===== config.mk =====
export PLATFORM = ihp-sg13g2
export DESIGN_NAME = barrel_rotl_pipe
export DESIGN_NICKNAME = d
export VERILOG_FILES = /design/src/rtl/barrel_rotl_pipe.sv
export SDC_FILE = /design/constraint.sdc
export NUM_CORES = 1
export LEC_CHECK = 0
export ABC_AREA = 1
export BUFFER_PORTS_ARGS = -buffer_cell sg13g2_buf_4
export CAP_MARGIN = 30
export CELL_PAD_IN_SITES_DETAIL_PLACEMENT = 1
export CELL_PAD_IN_SITES_GLOBAL_PLACEMENT = 2
export CORE_MARGIN = 22
export CORE_UTILIZATION = 38
export CTS_BUF_LIST = sg13g2_buf_8
export DETAILED_ROUTE_END_ITERATION = 6
export GPL_ROUTABILITY_DRIVEN = 0
export PLACE_DENSITY = 0.95
export SLEW_MARGIN = 25
export SYNTH_ARGS = -nofsm -noshare
export SYNTH_HDL_FRONTEND = slang
export SYNTH_SLANG_ARGS = --single-unit

===== constraint.sdc =====
create_clock -name clk -period 1.5 [get_ports clk]
set_clock_uncertainty 0.05 [all_clocks]
set_input_delay 0 -clock clk [delete_from_list [all_inputs] [get_ports clk]]
set_output_delay 0 -clock clk [all_outputs]
set_load 0.01 [all_outputs]

===== src/rtl/barrel_rotl_pipe.sv =====
// Two-stage pipelined 16-bit rotate-left (fine 0..3 bits, then coarse 0/4/8/12 bits) with valid/ready.
// Optional macro ROTL_SHIFT_MODE_EN adds in_mode: 1 = logical shift-left with zero fill.
module barrel_rotl_pipe (
   input  logic        clk,
   input  logic        rst,
   input  logic        in_valid,
   output logic        in_ready,
   input  logic [15:0] in_data,
   input  logic [3:0]  in_amt,
`ifdef ROTL_SHIFT_MODE_EN
   input  logic        in_mode,
`endif
   output logic        out_valid,
   input  logic        out_ready,
   output logic [15:0] out_data
);

   logic        s1_valid_reg;
   logic [15:0] s1_data_reg;
   logic [1:0]  s1_amt_hi_reg;
   logic        out_valid_reg;
   logic [15:0] out_data_reg;

   logic        s1_load;
   logic        s2_load;
   logic [15:0] fine_fill;
   logic [15:0] coarse_fill;
   logic [15:0] fine_opt   [4];
   logic [15:0] coarse_opt [4];
   logic [15:0] fine_word;
   logic [15:0] coarse_word;

   // The fill word supplies the bits shifted in from the right: the word itself
   // for a rotate, zeros for a logical shift.
`ifdef ROTL_SHIFT_MODE_EN
   logic s1_mode_reg;

   assign fine_fill   = in_mode ? 16'h0000 : in_data;
   assign coarse_fill = s1_mode_reg ? 16'h0000 : s1_data_reg;

   always_ff @(posedge clk) begin
      if (rst) begin
         s1_mode_reg <= 1'b0;
      end else if (s1_load) begin
         s1_mode_reg <= in_mode;
      end
   end
`else
   assign fine_fill   = in_data;
   assign coarse_fill = s1_data_reg;
`endif

   genvar gi;
   generate
      for (gi = 0; gi < 4; gi++) begin : g_opt
         assign fine_opt[gi]   = (in_data << gi) | (fine_fill >> (16 - gi));
         assign coarse_opt[gi] = (s1_data_reg << (4 * gi)) | (coarse_fill >> (16 - 4 * gi));
      end
   endgenerate

   assign fine_word   = fine_opt[in_amt[1:0]];
   assign coarse_word = coarse_opt[s1_amt_hi_reg];

   // Back-pressure is a purely combinational chain from out_ready; no skid buffer.
   assign s2_load  = s1_valid_reg && (!out_valid_reg || out_ready);
   assign in_ready = !rst && (!s1_valid_reg || !out_valid_reg || out_ready);
   assign s1_load  = in_valid && in_ready;

   always_ff @(posedge clk) begin
      if (rst) begin
         s1_valid_reg  <= 1'b0;
         s1_data_reg   <= 16'h0000;
         s1_amt_hi_reg <= 2'b00;
      end else if (s1_load) begin
         s1_valid_reg  <= 1'b1;
         s1_data_reg   <= fine_word;
         s1_amt_hi_reg <= in_amt[3:2];
      end else if (s2_load) begin
         s1_valid_reg  <= 1'b0;
      end
   end

   always_ff @(posedge clk) begin
      if (rst) begin
         out_valid_reg <= 1'b0;
         out_data_reg  <= 16'h0000;
      end else if (s2_load) begin
         out_valid_reg <= 1'b1;
         out_data_reg  <= coarse_word;
      end else if (out_valid_reg && out_ready) begin
         out_valid_reg <= 1'b0;
      end
   end

   assign out_valid = out_valid_reg;
   assign out_data  = out_data_reg;

endmodule


===== ihp-sg13g2_excerpts/config.mk =====
# From ihp-sg13g2/config.mk (excerpt)
# The design's config.mk overrides what is set with ?=.
export DONT_USE_CELLS += \
sg13g2_lgcp_1 \
sg13g2_sighold \
sg13g2_slgcp_1 \
sg13g2_dfrbp_2
export IO_PLACER_V ?= Metal2
export IO_PLACER_H ?= Metal3
export CORE_MARGIN ?= 17.5
export PLACE_DENSITY ?= 0.65
export MIN_ROUTING_LAYER    ?= Metal2
export MAX_ROUTING_LAYER    ?= Metal5

===== ihp-sg13g2_excerpts/tech.lef =====
# From ihp-sg13g2/lef/sg13g2_tech.lef (excerpt)
LAYER Metal2
  TYPE ROUTING ;
  DIRECTION VERTICAL ;
  PITCH 0.48 ;
  WIDTH 0.20 ;
END Metal2
LAYER Metal3
  TYPE ROUTING ;
  DIRECTION HORIZONTAL ;
  PITCH 0.42 ;
  WIDTH 0.20 ;
END Metal3
LAYER Metal4
  TYPE ROUTING ;
  DIRECTION VERTICAL ;
  PITCH 0.48 ;
  WIDTH 0.20 ;
END Metal4
LAYER Metal5
  TYPE ROUTING ;
  DIRECTION HORIZONTAL ;
  PITCH 0.42 ;
  WIDTH 0.20 ;
END Metal5
# From ihp-sg13g2/lef/sg13g2_stdcell.lef (excerpt)
SITE CoreSite
  CLASS CORE ;
  SIZE 0.48 BY 3.78 ;
END CoreSite

===== ihp-sg13g2_excerpts/setRC.tcl =====
# From ihp-sg13g2/setRC.tcl (excerpt)
# Resistance in kohm and capacitance in pF, per um of wire. Final timing uses extracted values instead.
set_layer_rc -layer Metal2 -resistance 2.53519E-03 -capacitance 1.69121E-04
set_layer_rc -layer Metal3 -resistance 1.54329E-03 -capacitance 1.82832E-04
set_layer_rc -layer Metal4 -resistance 6.31424E-04 -capacitance 1.66454E-04
set_layer_rc -layer Metal5 -resistance 6.84051E-04 -capacitance 8.57431E-05
set_wire_rc -signal -resistance 2.07259E-03 -capacitance 1.73072E-04
set_wire_rc -clock -resistance 2.48603E-03 -capacitance 1.44812E-04

===== ihp-sg13g2_excerpts/cells.lib =====
/* Parts of the Liberty data used for synthesis and timing (excerpt, values as in the source). It
   holds, for a selection of cell families, the type with the most total area after synthesis (run
   1). Some cells of the worst setup path after layout (run 1) are included. Delay tables are given
   for some arcs of that path, cut to the rows and columns near its slews and loads. Other cells,
   attributes and tables are omitted. */
/* ihp-sg13g2/lib/sg13g2_stdcell_typ_1p20V_25C.lib */
library (sg13g2_stdcell_typ_1p20V_25C) {
  delay_model : table_lookup;
  capacitive_load_unit (1,pf);
  leakage_power_unit : "1pW";
  time_unit : "1ns";
  voltage_unit : "1V";
  nom_temperature : 25;
  nom_voltage : 1.2;
  operating_conditions (sg13g2_stdcell_typ_1p20V_25C) {
    process : 1;
    temperature : 25;
    voltage : 1.2;
  }
  lu_table_template (TIMING_DELAY_7x7ds1) {
    variable_1 : input_net_transition;
    variable_2 : total_output_net_capacitance;
  }
  cell (sg13g2_a21oi_1) {
    area : 9.072;
    cell_leakage_power : 114.477;
    pin (Y) {
      direction : "output";
      function : "!((A1*A2)+B1)";
    }
    pin (A1) {
      direction : "input";
      capacitance : 0.00301392;
    }
    pin (A2) {
      direction : "input";
      capacitance : 0.00304949;
    }
    pin (B1) {
      direction : "input";
      capacitance : 0.00287829;
    }
  }
  cell (sg13g2_buf_1) {
    area : 7.2576;
    pin (X) {
      direction : "output";
      function : "A";
      timing () {
        related_pin : "A";
        timing_sense : positive_unate;
        timing_type : combinational;
        cell_fall (TIMING_DELAY_7x7ds1) {
          index_1 ("0.174, 0.3294");
          index_2 ("0.0234, 0.039");
          values ( \
            "0.163464, 0.198522", \
            "0.194589, 0.229552" \
          );
        }
      }
    }
    pin (A) {
      direction : "input";
      capacitance : 0.00226339;
    }
  }
  cell (sg13g2_dfrbpq_1) {
    area : 48.9888;
    cell_leakage_power : 510.516;
    pin (Q) {
      direction : "output";
      function : "IQ";
    }
    pin (CLK) {
      direction : "input";
      capacitance : 0.00276968;
    }
    pin (D) {
      direction : "input";
      capacitance : 0.00141962;
    }
    pin (RESET_B) {
      direction : "input";
      capacitance : 0.00508666;
    }
    ff (IQ,IQN) {
      clear : "RESET_B'";
      clocked_on : "CLK";
      next_state : "D";
    }
  }
  cell (sg13g2_inv_4) {
    area : 10.8864;
    pin (Y) {
      direction : "output";
      function : "!(A)";
      timing () {
        related_pin : "A";
        timing_sense : negative_unate;
        timing_type : combinational;
        cell_fall (TIMING_DELAY_7x7ds1) {
          index_1 ("0.0186, 0.0966");
          index_2 ("0.001, 0.0936");
          values ( \
            "0.0162646, 0.0721143", \
            "0.0319803, 0.117677" \
          );
        }
      }
    }
    pin (A) {
      direction : "input";
      capacitance : 0.0112211;
    }
  }
  cell (sg13g2_nand2_1) {
    area : 7.2576;
    cell_leakage_power : 81.2456;
    pin (Y) {
      direction : "output";
      function : "!(A*B)";
      timing () {
        related_pin : "A";
        timing_sense : negative_unate;
        timing_type : combinational;
        cell_fall (TIMING_DELAY_7x7ds1) {
          index_1 ("0.0186, 0.0966, 0.174");
          index_2 ("0.001, 0.0234");
          values ( \
            "0.0301493, 0.124142", \
            "0.0529312, 0.165599", \
            "0.0657727, 0.201198" \
          );
        }
      }
      timing () {
        related_pin : "B";
        timing_sense : negative_unate;
        timing_type : combinational;
        cell_rise (TIMING_DELAY_7x7ds1) {
          index_1 ("0.0186, 0.0966");
          index_2 ("0.001, 0.0234, 0.039");
          values ( \
            "0.0264791, 0.090237, 0.133536", \
            "0.0522366, 0.133473, 0.178013" \
          );
        }
      }
    }
    pin (A) {
      direction : "input";
      capacitance : 0.00288593;
    }
    pin (B) {
      direction : "input";
      capacitance : 0.00297812;
    }
  }
  cell (sg13g2_nand3_1) {
    area : 9.072;
    pin (Y) {
      direction : "output";
      function : "!(A*B*C)";
      timing () {
        related_pin : "A";
        timing_sense : negative_unate;
        timing_type : combinational;
        cell_rise (TIMING_DELAY_7x7ds1) {
          index_1 ("0.0186, 0.0966");
          index_2 ("0.001, 0.0234");
          values ( \
            "0.0256186, 0.0893872", \
            "0.0492942, 0.132368" \
          );
        }
      }
    }
    pin (A) {
      direction : "input";
      capacitance : 0.00287977;
    }
    pin (B) {
      direction : "input";
      capacitance : 0.00300949;
    }
    pin (C) {
      direction : "input";
      capacitance : 0.00297917;
    }
  }
}

; ---- After elaboration in Yosys (flattened, before gate mapping)
; Cells that the tools add are included.
[op_classes]
order_cmp = 2
muxes = 10
bitwise = 8
n_reduce_logical = 12
[ops]
columns = cell, n
row1 = $bmux 16 s2, 2
row2 = $mux 16, 4
row3 = $or 16x1->16, 1
row4 = $or 16x12->16, 1
row5 = $or 16x2->16, 1
row6 = $or 16x3->16, 1
row7 = $or 16x4->16, 1
row8 = $or 16x8->16, 1
row9 = $ge 3x3->1 const B, 2
row10 = $not 2->3, 2
row11 = $logic_and 1x1->1, 4
row12 = $mux 1, 4
row13 = $reduce_bool 2->1, 2
row14 = $logic_not 1->1, 3
row15 = $logic_or 1x1->1, 3
[word_totals]
regBits = 36
in_bits = 24
out_inout_bits = 18
elab_cells = 37

; ---- Longest topological paths before layout
; Gate-level depths: netlist (run 1).
[depth]
ltp_word = 6
depth_mapped = 9
mapped_depth_nobuf = 7

; ---- Worst setup path after synthesis (run 1)
; No wires, ideal clock.
[synth_path]
path_kind = flip-flop to flip-flop
start = reg out_valid_reg (netlist: out_valid)
end = reg s1_data_reg[0] (netlist: coarse_fill[0])
t_arrival_ns = 0.684
required_ns = 1.333
slack_ns = 0.648
stages_incl_launch_ff = 8
path_buffers = 2
path_cell_list = dfrbpq_1 -> nand3_1 -> nand3_1 -> buf_8 -> buf_16 -> nand2_2 -> nand2_2 -> nor2_2
[synth_via]
elab_chain_cells = 5
[synth_rtl]
columns = element, line_no
row1 = "start, declared", 21  ; logic out_valid_reg;
row2 = "start signal, assigned", 85  ; out_valid_reg <= 1'b0;
row3 = "start signal, assigned", 88  ; out_valid_reg <= 1'b1;
row4 = "start signal, assigned", 91  ; out_valid_reg <= 1'b0;
row5 = $logic_not 1->1, 66  ; assign in_ready = !rst && (!s1_valid_reg || !out_valid_reg || out_ready);
row6 = $logic_or 1x1->1 (2 in series), 66
row7 = $logic_and 1x1->1, 66
row8 = $logic_and 1x1->1, 67  ; assign s1_load = in_valid && in_ready;
row9 = "end signal, assigned", 76  ; s1_data_reg <= fine_word;
row10 = "end, declared", 19  ; logic [15:0] s1_data_reg;
; No other way between the ends.
; A chain may end at the register's enable or synchronous reset.

; ---- Worst setup path after layout (run 1)
[layout_path]
start = in out_ready
end = reg s1_amt_hi_reg[0]
[layout_via]
elab_chain_cells = 3
[layout_rtl]
columns = element, line_no
row1 = "start, declared", 14  ; input logic out_ready,
row2 = $logic_or 1x1->1, 66
row3 = $logic_and 1x1->1, 66
row4 = $logic_and 1x1->1, 67
row5 = "end signal, assigned", 77  ; s1_amt_hi_reg <= in_amt[3:2];
row6 = "end, declared", 20  ; logic [1:0] s1_amt_hi_reg;
; No other way between the ends.

; ---- Cells and area after synthesis (run 1), for the excerpt's cell types
[synth_cells_by_type]
columns = lib_cell, n, area_um2
row1 = dfrbpq_1, 36, 1763.6
row2 = nand2_1, 142, 1030.6
row3 = a21oi_1, 34, 308.4
row4 = inv_4, 4, 43.5
row5 = nand3_1, 4, 36.3
row6 = buf_1, 1, 7.3
row7 = types not in the excerpt (11), 131, 1404.3
row8 = all cells, 352, 4594.1

; ---- Cell delays on the worst setup path of the routed design (run 1)
; With extracted wires. A load is pins plus wire; the timer also models wire resistance, so a delay can differ from the table's value at that load.
[layout_launch]
path_kind = input port to flip-flop
port_arrival_ns = 0.0000
[layout_path_arcs]
columns = lib_cell, arc, edge_in_out, wire_delay_in_ns, input_transition_ns, load_cap_pF, arc_delay_ns
row1 = dlygate4sd3_1, A to X, rise to rise, 0.0000, 0.0000, 0.0050, 0.3494
row2 = buf_4, A to X, rise to rise, 0.0000, 0.0416, 0.0127, 0.0927
row3 = inv_4, A to Y, rise to fall, 0.0001, 0.0306, 0.0107, 0.0250
row4 = nand3_1, A to Y, fall to rise, 0.0001, 0.0161, 0.0122, 0.0564
row5 = nand3_1, A to Y, rise to fall, 0.0002, 0.0693, 0.0325, 0.2585
row6 = buf_1, A to X, fall to fall, 0.0002, 0.2822, 0.0347, 0.2103
row7 = inv_1, A to Y, fall to rise, 0.0002, 0.1149, 0.0076, 0.0696
row8 = nand2_1, A to Y, rise to fall, 0.0000, 0.0545, 0.0079, 0.0722
row9 = nand2_1, B to Y, fall to rise, 0.0001, 0.0603, 0.0055, 0.0548
[layout_capture]
t_arrival_ns = 1.1898
required_ns = 1.4998
slack_ns = 0.3099

==> results of run 1 <==
[power by group]
part | internal (µW) | switching (µW) | total (µW)
Clock | 447 | 257 | 704
Combinational | 136 | 192 | 329
Sequential | 1370 | 22.6 | 1390
Total | 1950 | 471 | 2420
[how the worst max path moves through the flow]
stage,from,end,slack [ps]
final,out_ready,s1_amt_hi_reg[0],310
after detailed placement,out_valid,s1_amt_hi_reg[0],410
after CTS,out_ready,s1_amt_hi_reg[0],330
after global routing,out_ready,coarse_fill[10],230
after floorplan,out_valid,coarse_fill[0],650
after global placement,out_valid,coarse_fill[1],470
[per-stage QoR]
stage	worst slack (ps)	instance area, µm²	total power (µW)	hold slack (ps)
floorplan	648	4850	1630	-12.4
global placement	474	5280	1710	100
detailed placement	405	5280	1730	98.7
CTS	334	5580	2450	82.1
global route	231	5580	2530	101
finish	310	5580	2420	83.6
[worst max-delay path, stage by stage]
cell and delay (ps):
dlygate4sd3_1 350, buf_4 90, inv_4 20, nand3_1 60, nand3_1 260, buf_1 210, inv_1 70, nand2_1 70
nand2_1 50
[Yosys cell counts]
cell      number  area share, %
a21oi_1       34            6.7
o21ai_1       32            6.3
dfrbpq_1      36             38
inv_1         18            2.1
nand2_2       24            5.7
nand2_1      142             22
inv_4          4           0.95
nor2_1        11            1.7
buf_1          1           0.16
nor2_2        22            5.2
buf_4          5            1.6
buf_8          6            3.1
buf_16         3            3.0
buf_2          7            1.4
nand3_1        4           0.79
inv_2          2           0.32
tiehi          1           0.16
[area by class of cell]
class                      count  area share [%]
clock buffer                   9            3.80
timing repair buffer          78            16.5
sequential                    36            31.6
tie                           36            4.68
inverter                      24            2.80
clock inverter                 4           0.390
multi-input combinational    269            40.3
[layer usage]
metal | vias up | global-route usage [%] | share of wire [%]
Metal1 | 1297 | - | -
Metal4 | 0 | 0 | 0.29
Metal3 | 10 | 8.62 | 44
Metal5 | - | 0 | 0
Metal2 | 1039 | 13.9 | 55
[logic make-up (layout without fill, tap and decap cells)]
kind of cell    count (synthesis)  count (layout)  share of synthesized area (%)
compound gates                 66              66                           13.0
other cells                     1              36                          0.158
buf+inv                        46             115                           12.6
simple gates                  203             203                           35.9
flops                          36              36                           38.4
==> metrics.md, run 1 <==
| Metric | Value |
|---|---|
| CTS Buf Count | 9 |
| Hold Buf Count CTS | 4 |
| Clk sinks | 36 |
| Core area | 11600 µm² |
| Row cnt | 28 |
| Most common cell after layout, fill and taps aside | nand2_1 |
| Port Buffers | 41 |
| Pre-Repair DR Iteration Count | 4 |
| Synth Cell Area | 4590 µm² |
| Setup violators final | 0 |
| Share of layout cells above drive strength 1 | 23.2% |
| Worst R2R Setup Slack | 390 ps |
| Hold_sp | in_amt[1] |
| Tmin final | 1190 ps |
| Slew HR | 88.7% |
| Final Core Density | 48.2% |
| Reg2reg end | s1_amt_hi_reg[0] |
| DR WL Metal3 | 4020 µm |
| WL Metal2 | 5040 µm |
| CTS clock-pin slew for the worst setup and hold paths | 30 ps |
| Area Growth Syn to Fin | 21.4% |
| #FFs+latches synth | 36 |
| Pins over their fanout limit | 0 |
| Peak supply drop | 7880 µV |
| CP Max Fanout | 7 |
| Worst R2R Path Depth | 6 |
| Status | completed |
| Initial Util | 39.7% |
| Root buffer cell | buf_8 |
| Worst-Skew Late Latency | 170 ps |
| Die Width | 154 µm |
| Vias in the first global route | 2555 |
| Vias per inst | 5.14 |
| Diode count | 0 |
| Tap cells | 0 |
| Setup TNS | 0 ps |
| First-pass GRT wire length | 14900 µm |
| CP endpoint kind | flip-flop |
| Avg Cell Area, Syn | 13.1 µm² |
| Data arrival, critical path | 1190 ps |
| CP Launch Type | primary input |
| Initial antenna violation count | 0 |
| Critical R2R Launch | out_valid |
| Remaining global-route overflow | 0 |
| Commonest cells after routing, fill and taps aside | nand2_1, buf_4, dfrbpq_1, tiehi, a21oi_1 |
| Via count | 2346 |
| WP data required | 1500 ps |
| Multi-input gate area | 2250 µm² |
| Final Non-Filler Cells | 456 |
| DR WL/cell | 19.9 µm |
| Post-CTS Setup Bufs | 0 |
| Final Hold Vio Count | 0 |
| Hpwl dp | 7560 µm |
| RSZ-0062 raised after global routing | no |
| Cells after Synth | 352 |
| Htree depth | 3 |
| Die H | 154 µm |
| # resized after CTS | 0 |
| FF/Latch Area | 1760 µm² |
| Metal4 WL | 26 µm |
| Die area | 23700 µm² |
| Critical path class | in2reg |
| Min-Delay Path Depth | 5 |
| Gr usage total | 5.46% |
| Clock Tree Buf Depth | 2 |
| Top-Level Pins | 42 |
| Hold EP | coarse_fill[13] |
| Fmax | 0.840 GHz |
| CTS tree | built |
| Fill cells | 891 |
| Max-cap violations | 0 |
| Final nets | 478 |
| Final Slew Violations | 0 |
| Power Density | 434 nW/µm² |
| Leak | 0.353 µW |
| Actual slew at the worst max-slew pin | 282 ps |
| DRC viols | 0 |
| Netlist cell types | 17 |
| Post-route ant nets | 0 |
| Fin crit share | 79.3% |
| Synth Warn # | 1 |
| Largest net degree at the start of global routing | 9 |
| Placed Cells | 439 |
| Sequential area share after synthesis | 38.4% |
| DRT iter0 DRCs | 99 |
| Total length of routed wires | 9090 µm |
| Hold crit path type | in2reg |
No activity file was read; power rests on OpenSTA's default activity.
==> inputs of run 2 (changes only) <==
Settings changed: CORE_UTILIZATION 38 to 36, PLACE_DENSITY 0.95 to 0.93.
Clock period 1.5 ns to 1.2 ns, I/O delays scaled along.
==> run 2 against run 1 <==
Die area rose by 4.0%. Critical path depth rose by 1. Sequential share of layout area fell by 0.36 points. Cell area increased by 1.1%. Via count down 1.2%. Total power is 26% higher. Clock-buffer cell count stayed put. Sequential cell count is the same. Critical path type unchanged. Critical endpoint is now coarse_fill[15]. Largest cell class unchanged.
==> metrics.md, run 2 (synthesized netlist as in run 1, its figures left out) <==
| Metric | Value |
|---|---|
| Status | completed |
| P_sw | 594 µW (+26%) |
| Leak | 0.401 µW (+14%) |
| Comb pwr share | 13.8% (+0.2 points) |
| Tap cells | 0 (unchanged) |
| Crit path max-delay cell type | dlygate4sd3_1 |
| DRT iter0 DRCs | 98 (-1.0%) |
| Die Width | 157 µm (+2.0%) |
| CP endpoint kind | flip-flop |
| DR WL/cell | 19.3 µm (-3.0%) |
| Port Buffers | 41 (unchanged) |
| Clock Tree Buf Depth | 2 (unchanged) |
| Sw frac | 19.5% (+0.075 points) |
| Setup TNS | 0 ps (unchanged) |
| Pins over their fanout limit | 0 (unchanged) |
| DRC viols | 0 (unchanged) |
| WP data required | 1210 ps (-290 ps) |
| Tmin final | 1120 ps |
| CTS Buf Count | 9 (unchanged) |
| Most common cell after layout, fill and taps aside | nand2_1 |
| Die area | 24600 µm² (+4.0%) |
| Largest net degree at the start of global routing | 9 (unchanged) |
| Initial antenna violation count | 0 (unchanged) |
| Core area | 12400 µm² (+6.8%) |
| RSZ-0062 raised after global routing | no |
| Pre-Repair DR Iteration Count | 4 (unchanged) |
| Final Core Density | 45.6% (-2.5 points) |
| Row cnt | 29 (+3.6%) |
| Peak supply drop | 5950 µV (-24%) |
| First-pass GRT wire length | 14400 µm (-3.7%) |
| Fill cells | 951 (+6.7%) |
| Gr usage total | 5.17% (-0.29 points) |
| WL Metal2 | 4840 µm (-4.0%) |
| Max incr delay on CP | 360 ps (about the same) |
| Via count | 2318 (-1.2%) |
| Final Slew Violations | 0 (unchanged) |
| Area Growth Syn to Fin | 22.8% |
| Setup violators final | 0 (unchanged) |
| Hold crit path type | in2reg |
| Kind of cell adding the most delay to the critical path | buffers and inverters |
| Data arrival, critical path | 1120 ps (-70 ps) |
| Critical-path cell list | dlygate4sd3_1, buf_4, inv_4, nand3_1, nand3_1, buf_4, buf_1, nand2_2, nand2_2, nor2_2 |
| Buf+Inv Stages, Crit Path | 5 (unchanged) |
| Worst-Skew Late Latency | 170 ps (about the same) |
| Final Hold Vio Count | 0 (unchanged) |
| Vias per inst | 5.04 (-2.1%) |
| Total length of routed wires | 8890 µm (-2.1%) |
| Clock share of power | 29.1% (about the same) |
| Diode count | 0 (unchanged) |
| CP Launch Type | primary input |
| Hpwl dp | 7450 µm (-1.5%) |
| Fin crit share | 93.1% |
| Critical path class | in2reg |
| Remaining global-route overflow | 0 (unchanged) |
| Max-cap violations | 0 (unchanged) |
| Vias in the first global route | 2547 (-0.31%) |
| DR WL Metal3 | 4010 µm (-0.20%) |
| Actual slew at the worst max-slew pin | 191 ps (-90.9 ps) |
| Fmax | 0.895 GHz |
| Sequential share of power | 57.1% (-0.3 points) |
| Slew HR | 92.4% (+3.6 points) |
| Htree depth | 3 (unchanged) |
| CTS tree | built |
| CTS clock-pin slew for the worst setup and hold paths | 30 ps (about the same) |
| CP Max Fanout | 7 (unchanged) |
| Power Density | 539 nW/µm² (+24%) |
| Share of layout cells above drive strength 1 | 23.7% (+0.45 points) |
| Final nets | 482 (+0.84%) |
| Internal power | 2450 µW (+25%) |
| Root buffer cell | buf_8 |
| Die H | 157 µm (+2.0%) |
| Clk sinks | 36 (unchanged) |
| Top-Level Pins | 42 (unchanged) |
| Commonest cells after routing, fill and taps aside | nand2_1, buf_4, dfrbpq_1, tiehi, a21oi_1 |
| Post-route ant nets | 0 (unchanged) |
| Initial Util | 37.2% (-2.5 points) |
| Metal4 WL | 44 µm (+69%) |
-- run 2: layout make-up --
cell class,count,area (µm²),share of cell area [%]
Timing Repair Buffer,82,982,17.4
Tie cell,36,261,4.63
Sequential cell,36,1760,31.3
Multi-Input combinational cell,269,2250,39.8
Clock buffer,9,212,3.76
Inverter,24,156,2.77
Clock inverter,4,21.8,0.386
-- run 2: power by group through the flow --
stage	logic [µW]	registers (µW)	clock network, µW
after detailed placement	415	1750	0
after CTS	425	1740	913
after floorplan	294	1740	0
after global routing	477	1740	961
after global placement	404	1750	0
final	421	1740	886
-- run 2: final timing paths --
kind	start	end	slack, ps	cells after the start
worst max-delay path	out_ready	coarse_fill[15]	80	10
worst min register to register	out_valid	out_valid	290	2
worst min-delay path	in_amt[1]	coarse_fill[6]	80	5
worst max register to register	out_valid	coarse_fill[15]	140	7
-- run 2: routing by layer --
| layer | up-vias | track usage, % | share of wire, % |
|---|---|---|---|
| Metal5 | - | 0 | 0 |
| Metal4 | 0 | 0 | 0.49 |
| Metal3 | 10 | 8.18 | 45 |
| Metal2 | 1003 | 13.1 | 54 |
| Metal1 | 1305 | - | - |
-- run 2: worst min-delay path: stages --
cell and delay, ps:
buf_4 70, nand2_1 40, nand2_1 50, nor2_1 60
nor2_1 40
-- run 2: per-stage QoR --
step	cell area (µm²)	cells	setup WS, ps	hold WS [ps]	power [µW]
final	5640	460	82.3	82.4	3040
after CTS	5630	459	60.4	27.5	3070
after global routing	5640	460	6.81	93.4	3180
after detailed placement	5330	442	144	103	2160
after floorplan	4850	387	348	-12.4	2040
after global placement	5330	442	214	100	2150
-- run 2: timing repair --
action	in CTS	in global routing
endpoints found under the hold margin	6	0
setup buffers	0	1
resized for setup	0	1
endpoints found under the setup margin	0	7
hold buffers	4	0
==> inputs of run 3 (changes only) <==
==> constraint.sdc (replaced) <==
create_clock -name clk -period 1.2 [get_ports clk]
set_clock_uncertainty 0.05 [all_clocks]
set_input_delay 0.12 -clock clk [delete_from_list [all_inputs] [get_ports clk]]
set_output_delay 0.12 -clock clk [all_outputs]
set_load 0.01 [all_outputs]
==> run 3 against run 2 <==
Cell area fell by 2.1%. Utilization fell by 0.95 points. Non-clock buffer count fell by 8. Worst setup slack improved by 130 ps. Global-route usage rose by 0.15 points. Clock power rose by 2.4%. Clock-buffer cell count did not move. Combinational power fell by 4%. Critical path type is now reg2reg. Largest cell class unchanged. Largest power group unchanged. Highest routed layer unchanged.
==> metrics.md, run 3 (synthesized netlist as in run 1, its figures left out) <==
| Metric | Value |
|---|---|
| Status | completed |
| Largest net degree at the start of global routing | 9 (unchanged) |
| DRT iter0 DRCs | 74 (-24%) |
| Final nets | 474 (-1.7%) |
| Commonest cells after routing, fill and taps aside | nand2_1, buf_4, dfrbpq_1, tiehi, a21oi_1 |
| Buf+Inv Stages, Crit Path | 2 (-3) |
| Hold crit path type | in2reg |
| Die H | 157 µm (unchanged) |
| Max-cap violations | 0 (unchanged) |
| Via count | 2333 (+0.65%) |
| Final Core Density | 44.7% (-0.95 points) |
| Pre-Repair DR Iteration Count | 4 (unchanged) |
| Share of layout cells above drive strength 1 | 23.7% (about the same) |
| Clock Tree Buf Depth | 2 (unchanged) |
| Data arrival, critical path | 990 ps (-130 ps) |
| Diode count | 0 (unchanged) |
| Area Growth Syn to Fin | 20.3% |
| Remaining global-route overflow | 0 (unchanged) |
| Metal4 WL | 38 µm (-14%) |
| Tap cells | 0 (unchanged) |
| Leak | 0.410 µW (+2.2%) |
| Die Width | 157 µm (unchanged) |
| Final Slew Violations | 0 (unchanged) |
| Vias in the first global route | 2544 (-0.12%) |
| Core area | 12400 µm² (unchanged) |
| Final setup margin | 208 ps (+126 ps) |
| Critical path class | reg2reg |
| Max incr delay on CP | 190 ps (-170 ps) |
| First-pass GRT wire length | 14700 µm (+2.4%) |
| Critical-path cell list | nand3_1, nand3_1, buf_8, buf_2, nand2_1, nand2_1, nor2_1 |
| Htree depth | 3 (unchanged) |
| Pins over their fanout limit | 0 (unchanged) |
| Gr usage total | 5.32% (+0.15 points) |
| CTS Buf Count | 9 (unchanged) |
| Fin area | 5520 µm² (-2.1%) |
| Fill cells | 941 (-1.1%) |
| Top-Level Pins | 42 (unchanged) |
| DR WL/cell | 19.8 µm (+2.2%) |
| Power Density | 552 nW/µm² (+2.4%) |
| Slew HR | 91.6% (-0.78 points) |
| CP Max Fanout | 8 (+1) |
| Tmin final | 992 ps (-126 ps) |
| Clk sinks | 36 (unchanged) |
| # resized after CTS | 0 (unchanged) |
| Final Hold Vio Count | 0 (unchanged) |
| Actual slew at the worst max-slew pin | 211 ps (+19.6 ps) |
| Setup TNS | 0 ps (unchanged) |
| Kind of cell adding the most delay to the critical path | simple AND/OR/NAND/NOR gates |
| Most common cell after layout, fill and taps aside | nand2_1 |
| FF/Latch Area | 1760 µm² (unchanged) |
| WL Metal2 | 4910 µm (+1.6%) |
| Vias per inst | 5.16 (+2.4%) |
| Port Buffers | 41 (unchanged) |
| WP data required | 1200 ps (about the same) |
| Post-CTS Setup Bufs | 0 (unchanged) |
| Peak supply drop | 13000 µV (+120%) |
| Initial Util | 37.2% (unchanged) |
| CTS tree | built |
| DR WL Metal3 | 3980 µm (-0.80%) |
| Crit path max-delay cell type | dfrbpq_1 |
| Worst-Skew Late Latency | 180 ps (about the same) |
| Hpwl dp | 7390 µm (-0.81%) |
| Root buffer cell | buf_8 |
| Row cnt | 29 (unchanged) |
| RSZ-0062 raised after global routing | no |
| Placement Setup Slack | 171 ps (+27.2 ps) |
| CP Launch Type | flip-flop |
| Hold Buf Count CTS | 0 (-4) |
| Placed cell area | 5290 µm² (-0.82%) |
| CTS clock-pin slew for the worst setup and hold paths | 30 ps (about the same) |
| Multi-input gate area | 2250 µm² (unchanged) |
| Fin crit share | 82.6% (-10 points) |
| Setup violators final | 0 (unchanged) |
| Post-route ant nets | 0 (unchanged) |
| Die area | 24600 µm² (unchanged) |
| DRC viols | 0 (unchanged) |
| Fmax | 1.01 GHz (+13%) |
| Total length of routed wires | 8930 µm (+0.43%) |
| CP endpoint kind | flip-flop |
| Initial antenna violation count | 0 (unchanged) |
[run 3: final timing paths]
| check | from | endpoint | slack [ps] | cells after the start |
|---|---|---|---|---|
| worst max-delay path | out_valid | coarse_fill[10] | 210 | 7 |
| worst min register to register | out_valid | out_valid | 280 | 2 |
| worst min-delay path | rst | s1_valid_reg | 40 | 2 |
| worst max register to register | out_valid | coarse_fill[10] | 210 | 7 |
[run 3: worst reg2reg max path, stage delays in order, from the launching register on]
cell and delay [ps]:
dfrbpq_1 190, nand3_1 70, nand3_1 140, buf_8 130, buf_2 130, nand2_1 50, nand2_1 50, nor2_1 60
[run 3: through the flow]
step	hold WS [ps]	total power (µW)	cells
after floorplan	123	2040	387
after global placement	216	2150	439
after detailed placement	222	2160	439
after CTS	30.0	3080	452
after global routing	30.7	3180	452
final	38.8	3050	452
[run 3: cell type report]
class / instances / share of cell area, %
multi-input combinational: 269 / 40.7
clock inverter: 4 / 0.394
timing repair buffer: 74 / 15.6
tie: 36 / 4.73
sequential: 36 / 31.9
inverter: 24 / 2.82
clock buffer: 9 / 3.84
[run 3: where the power goes]
group	internal, µW	switching (µW)	total, µW
Sequential	1710	27.6	1740
Clock	559	347	907
Combinational	166	239	405
[run 3: routing by layer]
| metal | share of wire (%) | vias up | GRT usage, % |
|---|---|---|---|
| Metal1 | - | 1283 | - |
| Metal5 | 0 | - | 0 |
| Metal4 | 0.43 | 0 | 0 |
| Metal2 | 55 | 1039 | 13.9 |
| Metal3 | 45 | 11 | 8.07 |
